$ cat src/rtl/mul_float_fract_iterative.sv
// Iterative significand multiplier: shift-add over 24/BITS_PER_CYCLE steps,
// producing sign, pre-normalisation exponent and the exact 48-bit product.
//   state | meaning
//   IDLE  | ready to accept an operand pair
//   CALC  | shift-add steps in progress
//   DONE  | result valid, held until downstream is not busy
`timescale 1ns/1ps
module mul_float_fract_iterative #(
  parameter int BITS_PER_CYCLE = 2
) (
  input  logic        iCLOCK,
  input  logic        inRESET,
  input  logic        iRESET_SYNC,
  input  logic        iDATA_VALID,
  output logic        oDATA_BUSY,
  input  logic        iDATA_SIGN_A,
  input  logic        iDATA_SIGN_B,
  input  logic [7:0]  iDATA_EXP_A,
  input  logic [7:0]  iDATA_EXP_B,
  input  logic [23:0] iDATA_FRACT_A,
  input  logic [23:0] iDATA_FRACT_B,
  input  logic        iDATA_EXCEPT_EXP_A0,
  input  logic        iDATA_EXCEPT_EXP_B0,
  input  logic        iDATA_EXCEPT_EXP_A1,
  input  logic        iDATA_EXCEPT_EXP_B1,
  input  logic        iDATA_EXCEPT_FRACT_A0,
  input  logic        iDATA_EXCEPT_FRACT_B0,
  output logic        oDATA_VALID,
  input  logic        iDATA_BUSY,
  output logic        oDATA_SIGN,
  output logic [9:0]  oDATA_EXP,
  output logic [47:0] oDATA_FRACT,
  output logic        oDATA_EXCEPT_EXP_A0,
  output logic        oDATA_EXCEPT_EXP_B0,
  output logic        oDATA_EXCEPT_EXP_A1,
  output logic        oDATA_EXCEPT_EXP_B1,
  output logic        oDATA_EXCEPT_FRACT_A0,
  output logic        oDATA_EXCEPT_FRACT_B0
);
  localparam int BPC = BITS_PER_CYCLE;
  localparam int N   = 24 / BPC;
  localparam int CW  = $clog2(N + 1);
  localparam logic [CW-1:0] LAST_STEP = CW'(N - 1);

  typedef enum logic [1:0] {IDLE = 2'd0, CALC = 2'd1, DONE = 2'd2} state_t;

  state_t          state, state_next;
  logic [CW-1:0]   step_cnt;
  logic [23:0]     mcand;
  // upper half accumulates partial products, lower half holds unretired multiplier bits
  logic [47:0]     prod;
  logic [BPC-1:0]  digit;
  logic [23+BPC:0] pp;
  logic [23+BPC:0] sum_hi;
  logic [47:0]     prod_next;
  logic            accept, step, last_step;

  assign accept    = (state == IDLE) && iDATA_VALID;
  assign step      = (state == CALC);
  assign last_step = step && (step_cnt == LAST_STEP);

  assign digit     = prod[BPC-1:0];
  assign pp        = {{BPC{1'b0}}, mcand} * {{24{1'b0}}, digit};
  assign sum_hi    = {{BPC{1'b0}}, prod[47:24]} + pp;
  assign prod_next = {sum_hi, prod[23:BPC]};

  assign oDATA_BUSY  = (state != IDLE);
  assign oDATA_VALID = (state == DONE);

  always_ff @(posedge iCLOCK or negedge inRESET) begin
    if (!inRESET) begin
      state <= IDLE;
    end else if (iRESET_SYNC) begin
      state <= IDLE;
    end else begin
      state <= state_next;
    end
  end

  always_comb begin
    state_next = state;
    case (state)
      IDLE:    if (iDATA_VALID) state_next = CALC;
      CALC:    if (step_cnt == LAST_STEP) state_next = DONE;
      DONE:    if (!iDATA_BUSY) state_next = IDLE;
      default: state_next = IDLE;
    endcase
  end

  always_ff @(posedge iCLOCK or negedge inRESET) begin
    if (!inRESET) begin
      step_cnt              <= '0;
      mcand                 <= '0;
      prod                  <= '0;
      oDATA_SIGN            <= 1'b0;
      oDATA_EXP             <= '0;
      oDATA_FRACT           <= '0;
      oDATA_EXCEPT_EXP_A0   <= 1'b0;
      oDATA_EXCEPT_EXP_B0   <= 1'b0;
      oDATA_EXCEPT_EXP_A1   <= 1'b0;
      oDATA_EXCEPT_EXP_B1   <= 1'b0;
      oDATA_EXCEPT_FRACT_A0 <= 1'b0;
      oDATA_EXCEPT_FRACT_B0 <= 1'b0;
    end else if (iRESET_SYNC) begin
      step_cnt              <= '0;
      mcand                 <= '0;
      prod                  <= '0;
      oDATA_SIGN            <= 1'b0;
      oDATA_EXP             <= '0;
      oDATA_FRACT           <= '0;
      oDATA_EXCEPT_EXP_A0   <= 1'b0;
      oDATA_EXCEPT_EXP_B0   <= 1'b0;
      oDATA_EXCEPT_EXP_A1   <= 1'b0;
      oDATA_EXCEPT_EXP_B1   <= 1'b0;
      oDATA_EXCEPT_FRACT_A0 <= 1'b0;
      oDATA_EXCEPT_FRACT_B0 <= 1'b0;
    end else if (accept) begin
      step_cnt              <= '0;
      mcand                 <= iDATA_FRACT_A;
      prod                  <= {24'h000000, iDATA_FRACT_B};
      oDATA_SIGN            <= iDATA_SIGN_A ^ iDATA_SIGN_B;
      // wraps modulo 2^10, giving the two's complement unbiased-sum exponent
      oDATA_EXP             <= {2'b00, iDATA_EXP_A} + {2'b00, iDATA_EXP_B} - 10'd127;
      oDATA_EXCEPT_EXP_A0   <= iDATA_EXCEPT_EXP_A0;
      oDATA_EXCEPT_EXP_B0   <= iDATA_EXCEPT_EXP_B0;
      oDATA_EXCEPT_EXP_A1   <= iDATA_EXCEPT_EXP_A1;
      oDATA_EXCEPT_EXP_B1   <= iDATA_EXCEPT_EXP_B1;
      oDATA_EXCEPT_FRACT_A0 <= iDATA_EXCEPT_FRACT_A0;
      oDATA_EXCEPT_FRACT_B0 <= iDATA_EXCEPT_FRACT_B0;
    end else if (step) begin
      step_cnt <= step_cnt + 1'b1;
      prod     <= prod_next;
      if (last_step) begin
        oDATA_FRACT <= prod_next;
      end
    end
  end
endmodule
$ cat config.mk
export PLATFORM = asap7
export DESIGN_NAME = mul_float_fract_iterative
export DESIGN_NICKNAME = d
export VERILOG_FILES = /design/src/rtl/mul_float_fract_iterative.sv
export SDC_FILE = /design/constraint.sdc
export NUM_CORES = 1
export LEC_CHECK = 0
export ABC_AREA = 1
export BUFFER_PORTS_ARGS = -buffer_cell BUFx3_ASAP7_75t_R
export CAP_MARGIN = 20
export CORE_UTILIZATION = 36
export CORNER = BC
export DETAILED_ROUTE_END_ITERATION = 8
export GPL_ROUTABILITY_DRIVEN = 0
export PLACE_DENSITY = 0.57
export SLEW_MARGIN = 20
export SYNTH_ARGS = -nofsm -noshare
export SYNTH_HDL_FRONTEND = slang
export SYNTH_SLANG_ARGS = --single-unit
$ cat constraint.sdc
# times in ps, capacitances in fF
create_clock -name iCLOCK -period 440 [get_ports iCLOCK]
set_clock_uncertainty 20 [all_clocks]
set_input_delay 66 -clock iCLOCK [delete_from_list [all_inputs] [get_ports iCLOCK]]
set_output_delay 66 -clock iCLOCK [all_outputs]
set_load 3 [all_outputs]
==> results.txt, run 1 <==
----------------------------------------------------
[Synth]
  Post-synthesis register bit count ... 143
  Primary FF master, synth ... DFFASRHQNx1
  Post-Syn Instances ... 962
  Post-synthesis async set-or-reset flop share ... between 90% and 100%
  Unique cell type count in the Yosys netlist ... 35
  Synthesized area ... around 130 um2
  Synth Warn # ... 1
  Most instantiated library cell after synthesis ... INVx1
  Share of Yosys cell area claimed by the top area cell type ... around 41%
  Cell types with the largest area share after synthesis ... DFFASRHQNx1 41%, NOR2x1 7.0%, AO22x1 6.7%, INVx1 6.6%, AO21x1 5.2%
  Library cell occupying the most area in the post-synthesis netlist ... DFFASRHQNx1
  Most common library cells after synthesis ... 198 x INVx1, 143 x DFFASRHQNx1, 105 x NOR2x1
  Part of the Yosys area used for sequential elements ... 41.3%
  Post-Syn Area per Cell ... about 0.14 um2

[GRT]
  Global route overflow ... 0
  Maximum number of pins on one net before global-route repair ... between 70 and 80
  Wire length of the first global-routing pass ... between 4 and 5 mm
  Total Routing Usage GR ... approximately 8.1%
  Via count of the first global-routing pass ... 8547

[Layout]
  Area added between synthesis and finish ... 23.4%
  Share of cells above drive strength 1 ... a little over a quarter
  Total number of nets in the final design ... about 1400
  Number of diodes ... 0
  Filler Cells Inserted ... 1923

[Timing]
  Hold Violations, Final ... 0
  Minimum clock period after layout ... 377 ps
  Relative slew margins ... about 44%
  Crit path setup slack, layout ... between 60 and 70 ps
  Count of final max-slew check failures ... 0
  RSZ-0062 raised after global routing ... false
  Accumulated negative setup slack ... 0 ps
  Final period utilization ... between 80% and 90%
  Total setup violations reported at the end of the flow ... 0
  Transition time at the pin with the least slew margin ... approximately 180 ps
  Max Freq ... 2650 MHz
  Post-route worst hold slack ... 3.86 ps

[Clocking]
  Buffer depth of the longest clock path ... 2
  Inserted Clock Buffers ... 17
  Level count of the clock H-tree ... 4
  Post-cts hold buffer count ... 30
  TritonCTS clock tree ... built
  Total setup buffers inserted after CTS ... 0
  Post-cts resize count ... 0
  Worst-Skew Late Latency ... ~64 ps
  TritonCTS Sinks ... 143
  CTS clock-pin slew for the worst setup and hold paths ... approximately 16 ps
  Clock tree root driver cell ... BUFx4

[Hold path]
  Path class of the lowest-slack min-delay path ... in -> reg

[Die]
  I/O pins ... around 140
  Die Ht ... ~21 um
  Initial Util ... 36.4%
  Core area ... around 360 um2
  Number of placement rows ... 70
  X dimension of the die ... approximately 21 um
  Area of the die ... between 400 and 500 um2

[Route]
  ANT nets after route ... 0
  Average wire per cell in the routed design ... around 2 um
  Overall routed net length ... 2.87 mm
  Post-detailed-route via-to-cell ratio ... 6.41
  First-pass DRT Iterations ... 4
  Via count of the routed design ... 9207
  Violation count after the first detailed-routing iteration ... between 150 and 200
  Number of DRC violations after detailed routing ... 0

[Placed design]
  Dpl ws ... between 60 and 70 ps
  Dpl hpwl ... around 2.2 mm
  Buffers added on ports ... roughly 140

[Worst setup path]
  Worst-path maximum fanout ... 16
  Critical path's slowest cell ... DFFASRHQNx1
  Startpoint kind of the worst setup timing path ... flip-flop
  Crit Path Category ... reg -> reg
  Family with the most delay on the worst path ... simple AND/OR/NAND/NOR gates
  Endpoint arrival time on the critical path ... approximately 400 ps
  Cell type with the highest occurrence count on the critical path ... AND2x2
  Capturing element type of the critical path ... flip-flop
  Data required time at the worst endpoint ... 467 ps
  Cell breakdown of the critical path ... BUFx3, NOR2x1, FAx1, XOR2x2, AND2x2, AO21x1, INVx1, AND2x2, AOI21x1, NAND2x1, AO21x1, AND2x2, OAI21x1
  Number of buffers and inverters on the critical path ... 2
  Slowest stage delay, CP ... approximately 59 ps

[Power]
  Design Power ... roughly 1.1 mW
  Leakage power figure ... 82.9 nW
  Largest vdd supply drop ... roughly 0.0026 V
  Power density over the cells ... between 6000 and 7000 nW/um2

[Flow run]
  Maxcap violations ... 0

[Run status]
  Run status ... finished clean

----------------------------------------------------
==> flip-flops by register name, summed over array words and instances (netlist names), 2 cells and up <==
| register | count |
|---|---|
| state | 2 |
| oDATA_EXP | 10 |
| mcand | 24 |
| oDATA_FRACT | 48 |
| step_cnt | 4 |
| prod | 48 |
==> worst paths after layout <==
kind | startpoint | end | slack, ps | cells past startpoint
worst max-delay path | prod[0] | prod[47] | 63 | 13
worst min-delay path | iDATA_FRACT_B[14] | prod[14] | 4 | 3
worst max register to register | prod[0] | prod[47] | 63 | 13
worst min register to register | prod[37] | prod[37] | 20 | 1
max in group asynchronous | inRESET | oDATA_FRACT[39] | 318 | 4
min in group asynchronous | inRESET | prod[2] | 11 | 3
==> cells in the final DEF (no fill, tap or decap), drive strengths merged <==
| cell | count |
|---|---|
| AOI221 | 1 |
| AND2 | 53 |
| XOR2 | 37 |
| AO32 | 30 |
| NAND3 | 6 |
| OA21 | 6 |
| BUF | 217 |
| AOI211 | 1 |
| OAI22 | 8 |
| OAI21 | 40 |
| NOR2 | 108 |
| NOR3 | 1 |
| INV | 209 |
| AOI21 | 29 |
| AO221 | 1 |
| CKINVDC | 5 |
| NAND2 | 61 |
| FA | 28 |
| AO21 | 79 |
| AO22 | 67 |
| XNOR2 | 10 |
| OR2 | 1 |
| AND3 | 10 |
| TIEHI | 143 |
| DFFASRHQN | 143 |
| MAJ | 2 |
| OA211 | 1 |
==> layout make-up <==
cell class                 count  area [um2]  share of cell area (%)
clock buffer                  18        3.60                    2.22
clock inverter                14        2.51                    1.55
inverter                     200        8.78                    5.42
multi-input combinational    580        65.3                    40.3
sequential                   143        54.2                    33.5
tap                          140        4.08                    2.52
tie                          143        6.25                    3.86
timing repair buffer         199        17.1                    10.6
==> logic make-up after synthesis <==
family,synth area share [%]
flip-flops,41.3
buffers and inverters,8.87
other,0.0333
adder cells (fa/ha/maj),4.56
AO/OA/AOI/OAI,22.6
XOR/XNOR,5.82
AND/OR/NAND/NOR,16.8
==> worst register-to-register path: stages (launching register included) <==
cell         delay (ps)
DFFASRHQNx1          59
BUFx3                35
NOR2x1               24
FAx1                 54
XOR2x2               39
AND2x2               20
AO21x1               18
INVx1                 6
AND2x2               15
AOI21x1              16
NAND2x1              13
AO21x1               17
AND2x2               17
OAI21x1               9
==> metrics by stage <==
| step | instances | util (%) | instance area (um2) |
|---|---|---|---|
| 2_1_floorplan | 1104 | - | 137 |
| 3_3_place_gp | 1362 | 42.3 | 152 |
| 3_5_place_dp | 1362 | 42.3 | 152 |
| 4_1_cts | 1424 | 44.6 | 161 |
| 5_1_grt | 1437 | 44.9 | 162 |
| 6_report | 1437 | 44.9 | 162 |
==> layer usage <==
metal / global-route usage (%) / wire [um]
M2: 20.9 / 1280
M5: 2.17 / 97
M6: 0 / 0
M4: 2.51 / 211
M7: 0 / 0
M3: 14.4 / 1280
==> report_power, final <==
group / total, mW / switching [mW] / internal (mW)
Clock: 0.490 / 0.235 / 0.255
Combinational: 0.227 / 0.133 / 0.0947
Sequential: 0.344 / 0.0184 / 0.325
Total: 1.06 / 0.386 / 0.676
Note: power is estimated with default switching activity, not from simulation.
==> run 2, diff against run 1 <==
--- a/config.mk
+++ b/config.mk
@@ -19 +19,2 @@
 export SYNTH_SLANG_ARGS = --single-unit
+export TNS_END_PERCENT = 10
==> constraint.sdc (replaced) <==
# times in ps, capacitances in fF
create_clock -name iCLOCK -period 440 [get_ports iCLOCK]
set_clock_uncertainty 20 [all_clocks]
set_input_delay 22 -clock iCLOCK [delete_from_list [all_inputs] [get_ports iCLOCK]]
set_output_delay 22 -clock iCLOCK [all_outputs]
set_load 3 [all_outputs]
==> run 2 against run 1 <==
Effect of this change: worst hold slack improved by 0.14 ps; non-clock buffer count increased by 271; register-to-register slack about the same; power increased by 9.2%; clock power increased by 4.9%; sequential power about the same; routed wire length increased by 8.3%; die area unchanged; sequential cell count unchanged; core utilization increased by 5.7 points; design area increased by 13%; largest power group unchanged; highest routed layer unchanged.
==> results.txt, run 2 (same netlist as run 1, synthesis figures left out) <==
----------------------------------------------------
[Worst setup path]
  Startpoint kind of the worst setup timing path ... flip-flop
  Slowest stage delay, CP ... approximately 59 ps
  Critical path's slowest cell ... DFFASRHQNx1
  Number of buffers and inverters on the critical path ... 2
  Worst-path maximum fanout ... 16
  Capturing element type of the critical path ... flip-flop
  Data required time at the worst endpoint ... 467 ps
  Worst Setup SP ... prod[0]
  Critical R2R Launch ... prod[0]
  Cell breakdown of the critical path ... BUFx3, NOR2x1, FAx1, XOR2x2, AND2x2, AO21x1, INVx1, AND2x2, AOI21x1, NAND2x1, AO21x1, AND2x2, OAI21x1
  Endpoint arrival time on the critical path ... ~400 ps
  Cell type with the highest occurrence count on the critical path ... AND2x2
  Crit Path Category ... reg -> reg
  Family with the most delay on the worst path ... simple AND/OR/NAND/NOR gates

[Layout]
  Share of cells above drive strength 1 ... 39.2%
  Final standard cell count with taps included and fillers excluded ... about 1700
  Most frequent standard cell in the layout excluding fill and tap cells ... BUFx2
  Design area ... ~180 um2
  Biggest regs ... oDATA_FRACT (48), prod (48), mcand (24)
  Total number of nets in the final design ... about 1700
  Highest-count cells in the layout ignoring fill and taps ... 313 x BUFx2, 198 x INVx1, 154 x BUFx3, 143 x DFFASRHQNx1, 143 x TIEHIx1
  Area added between synthesis and finish ... 39.0%
  Number of diodes ... 0

[Timing]
  Accumulated negative setup slack ... 0 ps
  RSZ-0062 raised after global routing ... false
  Total setup violations reported at the end of the flow ... 0
  Transition time at the pin with the least slew margin ... between 150 and 200 ps
  Max Freq ... around 2700 MHz
  Count of final max-slew check failures ... 0
  Final period utilization ... about 85%
  Hold Violations, Final ... 0
  Relative slew margins ... 42.5%
  Post-route worst hold slack ... roughly 4 ps
  Minimum clock period after layout ... 376 ps

[Clocking]
  TritonCTS clock tree ... built
  Buffer depth of the longest clock path ... 2
  Post-cts resize count ... 0
  TritonCTS Sinks ... ~140
  Worst-Skew Late Latency ... between 60 and 70 ps
  Clock tree root driver cell ... BUFx4
  CTS clock-pin slew for the worst setup and hold paths ... 17 ps
  Total setup buffers inserted after CTS ... 0
  Inserted Clock Buffers ... 17
  Level count of the clock H-tree ... 4

[Hold path]
  Path class of the lowest-slack min-delay path ... in -> reg
  Source of the worst hold timing path ... iDATA_VALID

[Route]
  Via count of the routed design ... ~10000
  First-pass DRT Iterations ... 2
  Post-detailed-route via-to-cell ratio ... between 6 and 7
  Overall routed net length ... 3.11 mm
  Number of DRC violations after detailed routing ... 0
  Average wire per cell in the routed design ... 1.82 um
  Violation count after the first detailed-routing iteration ... around 180
  ANT nets after route ... 0

[Placed design]
  Placed Area ... about 150 um2
  Dpl hpwl ... approximately 2.2 mm
  Buffers added on ports ... roughly 140
  Number of placed instances, taps included ... around 1400

[Flow run]
  Maxcap violations ... 0

[Die]
  Core area ... roughly 360 um2
  Die Ht ... about 21 um
  X dimension of the die ... about 21 um
  Number of placement rows ... 70
  I/O pins ... about 140
  Initial Util ... between 30% and 40%
  Area of the die ... between 400 and 500 um2

[GRT]
  Wire length of the first global-routing pass ... around 5 mm
  Global route overflow ... 0
  Total Routing Usage GR ... under 10%
  Via count of the first global-routing pass ... between 9000 and 10000
  Maximum number of pins on one net before global-route repair ... 50

[Power]
  Power density over the cells ... approximately 6400 nW/um2
  Design Power ... 1.16 mW
  Leakage power figure ... 95.9 nW
  Largest vdd supply drop ... around 0.003 V

[Run status]
  Run status ... finished clean

----------------------------------------------------
-- run 2: cell count changes in the layout (fill, tap and decap cells not counted) --
cell          change
BUFx8             +1
INVx3             -1
INVx4             -1
INVx5             -2
CKINVDCx5p33      +2
BUFx2           +271
BUFx12            +1
-- run 2: what timing repair did --
action / CTS / global route
setup endpoints to repair: 0 / 0
hold buffers: 280 / 33
hold endpoints to repair: 194 / 17
-- run 2: through the flow --
step                setup WS, ps  utilization (%)
floorplan                   82.8                -
global placement            69.0             42.3
detailed placement          65.1             42.4
CTS                         61.3             49.9
global route                48.5             50.6
finish                      64.2             50.6
-- run 2: final cells by class --
cell class / count / area [um2]
repair buffers: 470 / 36.9
multi-input cells: 580 / 65.3
tie cells: 143 / 6.25
flip-flops and latches: 143 / 54.2
well taps: 140 / 4.08
clock buffers: 20 / 4.01
inverters: 200 / 8.78
clock inverters: 12 / 2.78
fillers: 1959 / 178
-- run 2: worst reg2reg max path, stage by stage (launching register included) --
cell and delay [ps]:
DFFASRHQNx1 59, BUFx3 34, NOR2x1 26, FAx1 52, XOR2x2 38, AND2x2 19
AO21x1 18, INVx1 6, AND2x2 15, AOI21x1 16, NAND2x1 13, AO21x1 17
AND2x2 17, OAI21x1 9
-- run 2: where the power goes --
group	switching [mW]	internal [mW]
combinational	0.152	0.149
sequential	0.0184	0.325
clock	0.235	0.279
total	0.405	0.754
-- run 2: path summary, 6_finish.rpt --
path                                  endpoint  cells past startpoint  slack [ps]
max reg2reg                           prod[47]                     13          64
max in group asynchronous  oDATA_EXCEPT_EXP_B0                      8         267
min in group asynchronous       oDATA_FRACT[1]                      7           7
min                                   prod[23]                      6           4
min reg2reg                           prod[31]                      1          21
max                                   prod[47]                     13          64
-- run 2: routing by layer --
layer	share of wire [%]	track usage, %	routed length (um)	vias up
M2	41	20.8	1270	5802
M6	0	0	0	0
M4	8.3	2.43	257	94
M7	0	0	0	-
M1	-	-	-	4058
M5	2.7	2.06	83	0
M3	48	17.2	1500	502
==> run 3, diff against run 2 <==
clock period = 450 ps   (was 440 ps; I/O delays follow)
==> run 3 against run 2 <==
Effect of this change: cell count stayed put; core utilization is 0.21 points lower; worst setup slack worse by 5.0 ps; critical endpoint is now prod[37]; largest cell class unchanged.
==> results.txt, run 3 (same netlist as run 1, synthesis figures left out) <==
----------------------------------------------------
[Run status]
  Run status ... finished clean

[Timing]
  Minimum clock period after layout ... 391 ps
  Total setup violations reported at the end of the flow ... 0
  RSZ-0062 raised after global routing ... false
  Relative slew margins ... a little over two fifths
  Count of final max-slew check failures ... 0
  Accumulated negative setup slack ... 0 ps
  Crit path setup slack, layout ... between 50 and 60 ps
  Transition time at the pin with the least slew margin ... approximately 180 ps
  Max Freq ... 2560 MHz
  Hold Violations, Final ... 0
  Final period utilization ... 86.8%

[Placed design]
  Dpl hpwl ... roughly 2.2 mm
  Buffers added on ports ... roughly 140
  Dpl ws ... ~65 ps

[Clocking]
  Total setup buffers inserted after CTS ... 0
  Buffer depth of the longest clock path ... 2
  Level count of the clock H-tree ... 4
  Worst-Skew Late Latency ... 65 ps
  CTS clock-pin slew for the worst setup and hold paths ... roughly 14 ps
  Post-cts resize count ... 0
  TritonCTS Sinks ... roughly 140
  Clock tree root driver cell ... BUFx4
  Inserted Clock Buffers ... 17
  TritonCTS clock tree ... built

[Worst setup path]
  Worst reg2reg path endpoint ... prod[37]
  Number of cells on the worst reg-to-reg path ... 17
  Cell type with the highest occurrence count on the critical path ... NAND2x1
  Crit Path Category ... reg -> reg
  Cell breakdown of the critical path ... NOR2x1, XOR2x1, XOR2x2, NOR2x1, INVx1, FAx1, NAND2x2, NAND2x1, AO21x2, AOI21x1, INVx2, NAND2x1, NAND2x1, AOI21x1, BUFx2, OAI21x1, OAI22x1
  Critical path's slowest cell ... DFFASRHQNx1
  Data required time at the worst endpoint ... about 480 ps
  Register-to-Register Setup Slack ... 59 ps
  Startpoint kind of the worst setup timing path ... flip-flop
  Critical R2R Launch ... prod[0]
  Worst-path maximum fanout ... 11
  Slowest stage delay, CP ... just under 80 ps
  Endpoint arrival time on the critical path ... 418 ps
  Capturing element type of the critical path ... flip-flop

[Power]
  Largest vdd supply drop ... 0.00346 V
  Relative contribution of combinational cells to total power ... roughly a quarter
  Leakage power figure ... around 95 nW
  Internal power ... 714 uW
  Power density over the cells ... between 6000 and 7000 nW/um2
  Fraction of power spent switching nets ... 35.7%
  Relative contribution of the clock network to total power ... between 40% and 50%
  Switching component of the power ... 397 uW
  Share of total power in sequential cells ... a little under a third

[Layout]
  Total number of nets in the final design ... 1660
  Share of the core filled with cells ... 50.4%
  Number of diodes ... 0
  Most frequent standard cell in the layout excluding fill and tap cells ... BUFx2
  Area added between synthesis and finish ... 38.4%
  Highest-count cells in the layout ignoring fill and taps ... 313 x BUFx2, 198 x INVx1, 156 x BUFx3, 143 x DFFASRHQNx1, 143 x TIEHIx1
  Share of cells above drive strength 1 ... between 30% and 40%
  Biggest regs ... oDATA_FRACT (48), prod (48), mcand (24)

[Die]
  Die Ht ... between 20 and 25 um
  Number of placement rows ... 70
  Area of the die ... 445 um2
  X dimension of the die ... 21.1 um
  I/O pins ... 144
  Core area ... 360 um2
  Initial Util ... a little over a third

[Route]
  Via count of the routed design ... roughly 11000
  Number of DRC violations after detailed routing ... 0
  First-pass DRT Iterations ... 3
  Average wire per cell in the routed design ... approximately 1.9 um
  Routed M3 length ... around 1.5 mm
  Wire length on M2 ... 1.32 mm
  ANT nets after route ... 0
  Violation count after the first detailed-routing iteration ... around 210
  Overall routed net length ... ~3.2 mm
  M4 wire length ... about 270 um
  Post-detailed-route via-to-cell ratio ... about 6.2

[Hold path]
  Hold worst-path end ... oDATA_SIGN
  Source of the worst hold timing path ... iDATA_SIGN_B
  Path class of the lowest-slack min-delay path ... in -> reg
  Worst Hold Path Cells ... 6

[GRT]
  Total Routing Usage GR ... just under 9%
  Via count of the first global-routing pass ... 9903
  Maximum number of pins on one net before global-route repair ... 50
  Wire length of the first global-routing pass ... between 4 and 5 mm
  Global route overflow ... 0

[Flow run]
  Maxcap violations ... 0

----------------------------------------------------
==> run 3: area by class of cell <==
type	instances	area (um2)
clock buffer	18	3.60
clock inverter	14	2.54
fill	1925	179
inverter	200	8.78
multi-input combinational	580	65.3
sequential	143	54.2
tap	140	4.08
tie	143	6.25
timing repair buffer	470	36.8
==> run 3: how the worst max path moves through the flow <==
stage / depth (start not counted) / to / start
2_1_floorplan: 13 / prod[45] / prod[1]
3_5_place_dp: 16 / prod[45] / prod[0]
5_1_grt: 17 / prod[37] / prod[0]
4_1_cts: 17 / oDATA_FRACT[37] / prod[0]
6_report: 17 / prod[37] / prod[0]
3_3_place_gp: 16 / prod[45] / prod[0]
==> run 3: per-stage QoR <==
stage	total power, mW	area [um2]	std cells	hold slack [ps]
final	1.11	182	1708	3.05
after global routing	1.15	182	1708	0.0243
after CTS	1.11	179	1675	-18.1
after detailed placement	0.558	153	1363	12.9
after global placement	0.556	152	1362	15.2
after floorplan	0.498	137	1104	-14.4
==> run 3: critical path: cells and delay by family (launching register included) <==
| family | cells | cell delay [ps] |
|---|---|---|
| AO/OA/AOI/OAI | 5 | 72 |
| flip-flops | 1 | 77 |
| adder cells (fa/ha/maj) | 1 | 22 |
| buffers and inverters | 3 | 37 |
| AND/OR/NAND/NOR | 6 | 89 |
| XOR/XNOR | 2 | 54 |
==> run 3: layer usage <==
metal	global-route usage, %	vias up
M7	0	-
M6	0	0
M5	2.25	2
M4	2.61	91
M3	17.2	525
M2	21.7	5869
M1	-	4059
==> run 3: timing repair <==
item,CTS,global route
hold endpoints to repair,220,17
hold buffers,280,33
setup endpoints to repair,0,0
==> run 3: power groups by stage <==
| stage | Combinational (mW) | Sequential [mW] | Clock (mW) |
|---|---|---|---|
| 6_report | 0.294 | 0.337 | 0.480 |
| 5_1_grt | 0.310 | 0.338 | 0.503 |
| 4_1_cts | 0.286 | 0.337 | 0.487 |
| 3_5_place_dp | 0.214 | 0.344 | 0 |
| 3_3_place_gp | 0.213 | 0.344 | 0 |
| 2_1_floorplan | 0.157 | 0.341 | 0 |
